===== src/rtl/hdmi_timing_scheduler.sv =====
// Raster timing generator and pixel-fetch scheduler for the TMDS pixel domain.
// Stage 0 runs the h/v counters and issues fetches, stage 1 carries the raster
// flags while the source returns the pixel, stage 2 registers DE/sync/colour.
module hdmi_timing_scheduler #(
    parameter int   H_ACTIVE  = 640,
    parameter int   H_FP      = 16,
    parameter int   H_SYNC    = 96,
    parameter int   H_BP      = 48,
    parameter int   V_ACTIVE  = 480,
    parameter int   V_FP      = 10,
    parameter int   V_SYNC    = 2,
    parameter int   V_BP      = 33,
    parameter logic HSYNC_POL = 1'b0,
    parameter logic VSYNC_POL = 1'b0,
    parameter int   CW        = 12
) (
    input  logic          i_pixel_clk,
    input  logic          i_rst_n,
    input  logic          i_en,
    output logic          o_px_req,
    output logic [CW-1:0] o_px_x,
    output logic [CW-1:0] o_px_y,
    input  logic          i_px_valid,
    input  logic [7:0]    i_px_r,
    input  logic [7:0]    i_px_g,
    input  logic [7:0]    i_px_b,
    output logic          o_hdmi_de,
    output logic          o_hdmi_hsync,
    output logic          o_hdmi_vsync,
    output logic [7:0]    o_pixel_r,
    output logic [7:0]    o_pixel_g,
    output logic [7:0]    o_pixel_b,
    output logic          o_frame_start,
    output logic          o_busy,
    output logic          o_underflow,
    input  logic          i_underflow_clr
);
    localparam int H_TOTAL = H_ACTIVE + H_FP + H_SYNC + H_BP;
    localparam int V_TOTAL = V_ACTIVE + V_FP + V_SYNC + V_BP;

    localparam logic [CW-1:0] H_ACT_C = CW'(H_ACTIVE);
    localparam logic [CW-1:0] V_ACT_C = CW'(V_ACTIVE);
    localparam logic [CW-1:0] HS_BEG  = CW'(H_ACTIVE + H_FP);
    localparam logic [CW-1:0] HS_END  = CW'(H_ACTIVE + H_FP + H_SYNC - 1);
    localparam logic [CW-1:0] VS_BEG  = CW'(V_ACTIVE + V_FP);
    localparam logic [CW-1:0] VS_END  = CW'(V_ACTIVE + V_FP + V_SYNC - 1);
    localparam logic [CW-1:0] H_LAST  = CW'(H_TOTAL - 1);
    localparam logic [CW-1:0] V_LAST  = CW'(V_TOTAL - 1);

    localparam logic [1:0] ST_OFF  = 2'd0;
    localparam logic [1:0] ST_RUN  = 2'd1;
    localparam logic [1:0] ST_STOP = 2'd2;

    logic [1:0]    state;
    logic [CW-1:0] h, v;
    logic          run0, at_last;
    logic          act0, hs0, vs0, first0;
    logic [2:1]    vld_pipe;   // running-cycle tokens held by stages 1 and 2
    logic          s1_act, s1_hs, s1_vs, s1_first;

    assign run0    = (state != ST_OFF);
    assign at_last = (h == H_LAST) && (v == V_LAST);

    // Stage-0 raster decode; an idle scheduler looks like blanking.
    assign act0   = run0 && (h < H_ACT_C) && (v < V_ACT_C);
    assign hs0    = run0 && (h >= HS_BEG) && (h <= HS_END);
    assign vs0    = run0 && (v >= VS_BEG) && (v <= VS_END);
    assign first0 = run0 && (h == '0) && (v == '0);

    assign o_px_req = act0;
    assign o_px_x   = act0 ? h : '0;
    assign o_px_y   = act0 ? v : '0;
    assign o_busy   = run0 || vld_pipe[1] || vld_pipe[2];

    // Run/stop control: stopping only ends on a frame boundary, and can be
    // cancelled mid-frame without disturbing the raster.
    always_ff @(posedge i_pixel_clk or negedge i_rst_n) begin
        if (!i_rst_n) begin
            state <= ST_OFF;
        end else begin
            case (state)
                ST_OFF:  if (i_en) state <= ST_RUN;
                ST_RUN:  if (!i_en) state <= ST_STOP;
                ST_STOP: if (i_en) state <= ST_RUN;
                         else if (at_last) state <= ST_OFF;
                default: state <= ST_OFF;
            endcase
        end
    end

    // Raster counters; parked at (0,0) while off so a start begins a frame.
    always_ff @(posedge i_pixel_clk or negedge i_rst_n) begin
        if (!i_rst_n) begin
            h <= '0;
            v <= '0;
        end else if (!run0) begin
            h <= '0;
            v <= '0;
        end else if (h == H_LAST) begin
            h <= '0;
            v <= (v == V_LAST) ? '0 : v + 1'b1;
        end else begin
            h <= h + 1'b1;
        end
    end

    // Stage 1: carry raster flags while the source returns the pixel.
    always_ff @(posedge i_pixel_clk or negedge i_rst_n) begin
        if (!i_rst_n) begin
            s1_act   <= 1'b0;
            s1_hs    <= 1'b0;
            s1_vs    <= 1'b0;
            s1_first <= 1'b0;
            vld_pipe <= '0;
        end else begin
            s1_act   <= act0;
            s1_hs    <= hs0;
            s1_vs    <= vs0;
            s1_first <= first0;
            vld_pipe <= {vld_pipe[1], run0};
        end
    end

    // Stage 2: encoder-facing registers; a missing return is sent as black.
    always_ff @(posedge i_pixel_clk or negedge i_rst_n) begin
        if (!i_rst_n) begin
            o_hdmi_de     <= 1'b0;
            o_hdmi_hsync  <= ~HSYNC_POL;
            o_hdmi_vsync  <= ~VSYNC_POL;
            o_pixel_r     <= 8'h00;
            o_pixel_g     <= 8'h00;
            o_pixel_b     <= 8'h00;
            o_frame_start <= 1'b0;
        end else begin
            o_hdmi_de     <= s1_act;
            o_hdmi_hsync  <= s1_hs ? HSYNC_POL : ~HSYNC_POL;
            o_hdmi_vsync  <= s1_vs ? VSYNC_POL : ~VSYNC_POL;
            o_pixel_r     <= (s1_act && i_px_valid) ? i_px_r : 8'h00;
            o_pixel_g     <= (s1_act && i_px_valid) ? i_px_g : 8'h00;
            o_pixel_b     <= (s1_act && i_px_valid) ? i_px_b : 8'h00;
            o_frame_start <= s1_first;
        end
    end

    // Sticky underflow: a new miss outranks a same-cycle clear.
    always_ff @(posedge i_pixel_clk or negedge i_rst_n) begin
        if (!i_rst_n) begin
            o_underflow <= 1'b0;
        end else if (s1_act && !i_px_valid) begin
            o_underflow <= 1'b1;
        end else if (i_underflow_clr) begin
            o_underflow <= 1'b0;
        end
    end

endmodule


===== config.mk =====
export PLATFORM = ihp-sg13g2
export DESIGN_NAME = hdmi_timing_scheduler
export DESIGN_NICKNAME = d
export VERILOG_FILES = /design/src/rtl/hdmi_timing_scheduler.sv
export SDC_FILE = /design/constraint.sdc
export NUM_CORES = 1
export LEC_CHECK = 0
export BUFFER_PORTS_ARGS = -buffer_cell sg13g2_buf_2
export CORE_UTILIZATION = 35
export DETAILED_ROUTE_END_ITERATION = 8
export PLACE_DENSITY_LB_ADDON = 0.25
export SLEW_MARGIN = 20
export SYNTH_ARGS = -nofsm -noshare
export SYNTH_HDL_FRONTEND = slang
export SYNTH_SLANG_ARGS = --single-unit

===== constraint.sdc =====
create_clock -name i_pixel_clk -period 1.6 [get_ports i_pixel_clk]
set_input_delay 0.32 -clock i_pixel_clk [delete_from_list [all_inputs] [get_ports i_pixel_clk]]
set_output_delay 0.32 -clock i_pixel_clk [all_outputs]
set_load 0.1 [all_outputs]

### Word level (Yosys, flattened, before mapping)

Cells that the tools add are included.

* register bits after elaboration: 61
* memory bits (read-only): 0
* memories kept: 0
* output and inout port bits: 55
* word-level logic and storage cells: 71
* bits in writable memories: 0
* latch bits: 0

* add/subtract/negate cells: 2
* shifts and indexed selects: 0
* reductions and logical operators: 20
* equal/unequal tests: 8
* bitwise logic cells: 0
* order comparisons: 6
* div/mod/pow operators: 0
* $mul: 0
* multiplexer cells: 19

Operators by type and width (number)
* 2-to-1 mux 12 bit: 7
* adder 12 x 1 -> 12 bit, second input constant: 2
* == test 12 x 10 -> 1 bit, second input constant: 2
* zero test 12 bit: 2
* 2-to-1 mux 8 bit: 3
* >= comparator 12 x 10 -> 1 bit, second input constant: 1
* >= comparator 12 x 9 -> 1 bit, second input constant: 1
* less-or-equal comparator 12 x 10 -> 1 bit, second input constant: 1
* less-or-equal comparator 12 x 9 -> 1 bit, second input constant: 1
* < comparator 12 x 10 -> 1 bit, second input constant: 1
* < comparator 12 x 9 -> 1 bit, second input constant: 1
* logical AND 1 bit: 11
* 2-to-1 mux 2 bit: 4
* one-hot mux 2 bit (3 select lines): 1
* 2-to-1 mux 1 bit: 4
* inequality test 2 bit, second input constant: 2
* nonzero test 2 bit: 2
* inequality test 3 bit, second input constant: 1
* AND reduction 3 bit: 1
* == test 2 x 1 -> 1 bit, second input constant: 1
* == test 2 bit, second input constant: 1
* zero test 2 bit: 1
* logical OR 1 bit: 2
* inequality test 2 x 1 -> 1 bit, second input constant: 1
* zero test 1 bit: 1

### Logic depth before layout (Yosys ltp)

Gate-level depths: netlist of run 1.

* word-level depth: 5
* mapped depth: 6
* mapped depth without buffers: 5

### Least setup slack after synthesis of run 1

No wires, ideal clock.

* path kind: flip-flop to output port
* start: register h[8]
* end: output port o_px_y[0]
* setup slack: -0.178 ns
* cell stages (with the launch flop): 6
* arrival time: 1.458 ns
* cells stage by stage: dfrbpq_1 or2_2 a21oi_1 and4_1 buf_1 and2_1

* word-level cells in the longest chain between the ends: 4

RTL lines
* from (decl): RTL line 55 `logic [CW-1:0] h, v;`
* from (signal assigned): RTL line 103 `h <= h + 1'b1;`
* < comparator 12 x 10 -> 1 bit: RTL line 65 `assign act0 = run0 && (h < H_ACT_C) && (v < V_ACT_C);`
* logical AND 1 bit (2 in a row): RTL line 65
* net o_px_req: RTL line 20 `output logic o_px_req,`
* 2-to-1 mux 12 bit: RTL line 72 `assign o_px_y = act0 ? v : '0;`
* to (decl): RTL line 22 `output logic [CW-1:0] o_px_y,`

The timed path passes the listed nets, and every way through them passes these cells.

### Worst setup path after layout of run 1

* start: register h[7]
* end: output port o_px_x[2]

* word-level cells in the longest chain between the ends: 4

RTL lines
* < comparator 12 x 10 -> 1 bit: RTL line 65
* logical AND 1 bit (2 in a row): RTL line 65
* 2-to-1 mux 12 bit: RTL line 71 `assign o_px_x = act0 ? h : '0;`
* to (decl): RTL line 21 `output logic [CW-1:0] o_px_x,`

No other way between the ends.

==> flow_summary.toml, run 1 <==
[clocking]
cts_hold_buf = 0
clk_path_buf_depth = 2
cts.sink_count = 61
clkLatencyLatePin_ns = 0.33
cts_tree = "done"
htreeDepth = 4
clk_pin_slew_ns = 0.03
cts_buffers = 17
cts_root_buffer = "buf_4"

[detailed_routing]
wl_per_cell_um = 25.1
drc = 0
drt-pass1-iter-count = 4
vias = 2156
routed_wl_um = 9630
drtAntennaViolNets = 0
via_per_inst = 5.61
drt_iter0_drc = 147

[placed_design]
gp_congestion = 0.478
placed_area_um2 = 6540
hpwl_um = 7410
io_buffers = 78
pre_cts_ws_ns = 0.138

[grt]
grt_max_degree = 17
grt_pass1_vias = 2318
grt_use_total_pct = 5.86
grt_antenna_before_repair = 0
grt_first_pass_wirelength_um = 15300
grt_overflow_total = 0

[cells_and_area]
nets = 412
diodes = 0
area_growth_pct = 42.9
final_area_um2 = 7080
drive_above_1_share_pct = 35.7

[min_path]
hp-start = "i_px_r[7]"
worst_hold_path.endpoint = "o_pixel_r[7]"
hold_class = "in2reg"
whs_path_depth = 2

[timing]
rsz0062_at_grt = "true"
drv_fanout = 1
drv_slew = 0
period_share_pct = 103
hold_viol_final = 0
period_needed_ns = 1.64
worst_clock_skew_ns = 0.00374
tightest_slew_ns = 0.318
max_clock_freq_mhz = 609
worst_slack_ns = -0.0409
slew_headroom_pct = 87.3
setup_viol = 19

[logic_synthesis]
synth_top_cell_area_share_pct = 60.4
syn_inst = 264
post-synth-top-count-cell = "dfrbpq_1"
ys_seq_area_share_pct = 60.4
yosysWarnings = 1
avgSynthCellArea_um2 = 18.8
synth.area.top_cells = "dfrbpq_1, and2_1, nor2_1, nand3_1, mux2_1"
synthesis.area_um2 = 4950
synth_cell_types = 28
ys.flop_type = "dfrbpq_1"
synth_seq_cells = 61
synthTopCellsByCount = "dfrbpq_1, and2_1, nor2_1"
yosysTopAreaCell = "dfrbpq_1"

[power_and_ir_drop]
p_leak_nw = 492
vdd_drop_max_v = 0.00774
total_power_mw = 3.94
powerDensity_nw_per_um2 = 556

[setup_path]
reg2reg_from = "h[7]"
crit_required_ns = 1.28
r2r_cells = 6
crit_path_max_fanout = 7
worstPathArrival_ns = 1.32
end_kind = "output port"
worstSetupStartpointType = "flop"
r2r_end = "v[7]"
r2r_slack_ns = 0.18
path_class = "reg2out"

[floorplan]
start_util_pct = 35.6
rows = 31
die_x_um = 154
die-area_um2 = 23700
dieHeight_um = 154
ios = 84
n_tap_cell = 0
coreArea_um2 = 13900

[outcome]
violations = "fanout limit, setup timing"
outcome = "finished with violations"

[run]
max-cap-violations = 0
[worst max-delay path, cell delays in order, from the launching register on]
cell      delay [ns]
dfrbpq_2        0.19
or2_2           0.14
a21oi_2         0.07
and4_2          0.26
buf_8           0.11
and2_2          0.12
buf_16          0.09
[timing repair]
action / 4_1_cts / 5_1_grt
gates resized for setup: 25 / 6
pin swaps: 2 / 1
endpoints found under the setup margin: 21 / 21
setup buffers: 2 / 1
[metal layers]
layer	part of all wire (%)	wire length, µm	GRT usage [%]
Metal2	49	4750	14.4
Metal3	49	4700	9.58
Metal4	1.9	180	0.0193
Metal5	0	0	0
[worst max path at each step]
stage | from | endpoint | slack (ns) | depth (start not counted)
floorplan | h[8] | o_px_y[0] | 0.13 | 5
global placement | v[5] | o_px_x[0] | 0.19 | 6
detailed placement | v[5] | o_px_x[2] | 0.14 | 6
CTS | state[1] | o_busy | -0.07 | 5
global route | h[7] | o_px_x[4] | -0.13 | 6
finish | h[7] | o_px_x[2] | -0.04 | 6
[per-stage QoR]
stage               cells  TNS, ns  util [%]  hold slack [ns]
finish                384   -0.696      50.9            0.136
global route          384    -2.28      50.9            0.106
CTS                   383    -1.29      50.7            0.118
detailed placement    361        0      47.1            0.184
global placement      361        0      47.1            0.184
floorplan             268        0         -            0.184
[flip-flops by register name (all words and copies together), names as in the netlist, 2 cells and up]
signal and flops:
o_pixel_g 8, v 12, o_pixel_r 8, state 2
vld_pipe 2, h 12, o_pixel_b 8
[cells by family after synthesis]
family,count (synthesis),synth area share (%)
xor gates and xnor gates,9,2.64
other,1,0.147
muxes,7,2.57
buffers and inverters,27,4.10
and+or+nand+nor,144,27.3
AOI/OAI and AO/OA,15,2.86
DFF,61,60.4
[power breakdown]
group          internal (mW)  switching (mW)
Sequential              2.17          0.0174
Clock                  0.757           0.425
Combinational          0.183           0.385
Total                   3.11           0.828
[area by class of cell]
type	instances	area, µm²
fillers	777	6820
flip-flops and latches	61	3000
multi-input cells	175	1800
repair buffers	114	1780
clock buffers	17	392
inverters	9	50.8
tie cells	5	36.3
clock inverters	3	16.3
[layout by cell type (no fill, tap or decap), drive strengths merged, types with 2 or more instances in the layout]
cell type    n
and2        53
nand3       16
or4          2
nor4         5
nand2b       3
nand2       11
a21oi        5
nand3b       6
o21ai        9
nand4        8
nor2        23
tielo        5
inv         12
xor2         5
dfrbpq      61
buf        131
and4         6
nor3         7
xnor2        4
mux2         7
Note: power is estimated with default switching activity, not from simulation.
==> run 2, diff against run 1 <==
Settings changed: BUFFER_PORTS_ARGS -buffer_cell sg13g2_buf_2 to -buffer_cell sg13g2_buf_4, CORE_UTILIZATION 35 to 50.
==> run 2 against run 1 <==
  * The flow finishes with violations (fanout limit)
  * Sequential power is essentially flat
  * Die area shrank 24%
  * Clock skew is essentially flat
  * Flip-flop and latch count is the same
  * First-iteration DRC count grew 20%
  * Global-route usage grew 2.1 points
  * Cell count grew 1.8%
  * Utilization grew 24 points
  * Critical endpoint is now o_px_y[5]
==> flow_summary.toml, run 2 (synthesis gave the netlist of run 1 again) <==
[outcome]
outcome = "finished with violations"
violations = "fanout limit"

[cells_and_area]
final_area_um2 = 6990
drive_above_1_share_pct = 31.7
top_regs = "h: 12 flops, v: 12 flops"
utilization_pct = 74.8
final_cells = 391
diodes = 0
fillCellCount = 367
area_growth_pct = 41.2
nets = 419
layout.cells.most_common_list = "buf_4, dfrbpq_1, and2_1, buf_1, buf_8"
final_common_cell = "buf_4"

[clocking]
cts_tree = "done"
cts.sink_count = 61
clk_path_buf_depth = 2
cts_hold_buf = 0
clk_pin_slew_ns = 0.03
htreeDepth = 4
cts_root_buffer = "buf_4"
clkLatencyLatePin_ns = 0.33
cts_buffers = 17

[power_and_ir_drop]
powerDensity_nw_per_um2 = 564
pwr-share-clk_pct = 29.9
p_leak_nw = 218
power_frac_comb_pct = 14.4
p_sw_mw = 0.827
vdd_drop_max_v = 0.00379
internal-power_mw = 3.11
power.share.switching_pct = 21.0
power_frac_seq_pct = 55.8
total_power_mw = 3.94

[floorplan]
coreArea_um2 = 9340
dieHeight_um = 135
rows = 25
die-area_um2 = 18100
ios = 84
n_tap_cell = 0
start_util_pct = 53.0
die_x_um = 135

[setup_path]
crit_path_max_fanout = 8
worst_path_most_repeated_cell = "buf_8"
reg2reg_from = "h[7]"
crit_required_ns = 1.28
path_class = "reg2out"
crit_chain = "or2_2 -> a21oi_2 -> and4_2 -> buf_8 -> and2_2 -> buf_8"
end_kind = "output port"
crit_path_start = "h[8]"
crit_buf_inv = 2
worstSetupStartpointType = "flop"
crit_family = "simple AND/OR/NAND/NOR gates"
cp_num_cells = 6
slowest_delay_ns = 0.22
slowest_stage = "and4_2"
r2r_cells = 7
worstPathArrival_ns = 1.26

[placed_design]
dp.cells = 364
placed_area_um2 = 6240
io_buffers = 78
hpwl_um = 7810
pre_cts_ws_ns = 0.124
gp_congestion = 0.483

[min_path]
hp-start = "i_px_valid"
whs_path_depth = 2
hold_class = "in2reg"

[timing]
drv_fanout = 1
max_clock_freq_mhz = 632
period_needed_ns = 1.58
period_share_pct = 98.8
worst_slack_ns = 0.0188
slew_headroom_pct = 86.6
hold_slack_ns = 0.135
drv_slew = 0
worst_clock_skew_ns = 0.00355
tightest_slew_ns = 0.336
hold_viol_final = 0
setup_viol = 0
tns_ns = 0
rsz0062_at_grt = "true"

[detailed_routing]
drt_iter0_drc = 176
vias = 2241
wl_per_cell_um = 26.4
drtAntennaViolNets = 0
drc = 0
via_per_inst = 5.73
drt-pass1-iter-count = 4
routed_wl_um = 10300

[grt]
grt_pass1_vias = 2257
grt_antenna_before_repair = 0
grt_first_pass_wirelength_um = 15700
grt_overflow_total = 0
grt_max_degree = 17
grt_use_total_pct = 7.98

[run]
max-cap-violations = 0
-- run 2: power groups by stage --
stage	sequential, mW	combinational (mW)	clock, mW
2_1_floorplan	2.38	0.175	0
6_report	2.20	0.567	1.18
3_5_place_dp	2.21	0.528	0
4_1_cts	2.20	0.554	1.20
3_3_place_gp	2.21	0.519	0
5_1_grt	2.20	0.594	1.25
-- run 2: worst paths after layout --
path,slack [ns],end
max,0.02,o_px_y[5]
min,0.13,o_underflow
max reg2reg,0.09,v[2]
min reg2reg,0.19,o_hdmi_hsync
max in group asynchronous,0.96,h[1]
min in group asynchronous,0.19,s1_act
-- run 2: final cells by class --
| type | instances | area (µm²) | share of cell area, % |
|---|---|---|---|
| tie | 5 | 36.3 | 0.519 |
| multi-input combinational | 175 | 1790 | 25.6 |
| inverter | 9 | 49.0 | 0.701 |
| sequential | 61 | 3000 | 42.9 |
| timing repair buffer | 121 | 1710 | 24.4 |
| clock inverter | 3 | 16.3 | 0.234 |
| clock buffer | 17 | 392 | 5.61 |
-- run 2: what timing repair did --
action                                  in CTS  in global routing
setup buffers                                3                  4
endpoints found under the setup margin      20                 22
pin swaps                                    2                  2
gates resized for setup                     33                  7
-- run 2: metal layers --
| metal | wire length [µm] | vias up | track usage, % | share of wire, % |
|---|---|---|---|---|
| Metal4 | 237 | 0 | 0.104 | 2.3 |
| Metal1 | - | 1181 | - | - |
| Metal2 | 5550 | 1015 | 20.5 | 54 |
| Metal3 | 4550 | 45 | 12.3 | 44 |
| Metal5 | 0 | - | 0 | 0 |
-- run 2: worst register-to-register path, delay by kind of cell (launching register included) --
family / cells / stage delay [ns]
compound gates: 1 / 0.16
flops: 1 / 0.17
buf+inv: 3 / 0.36
simple gates: 3 / 0.67
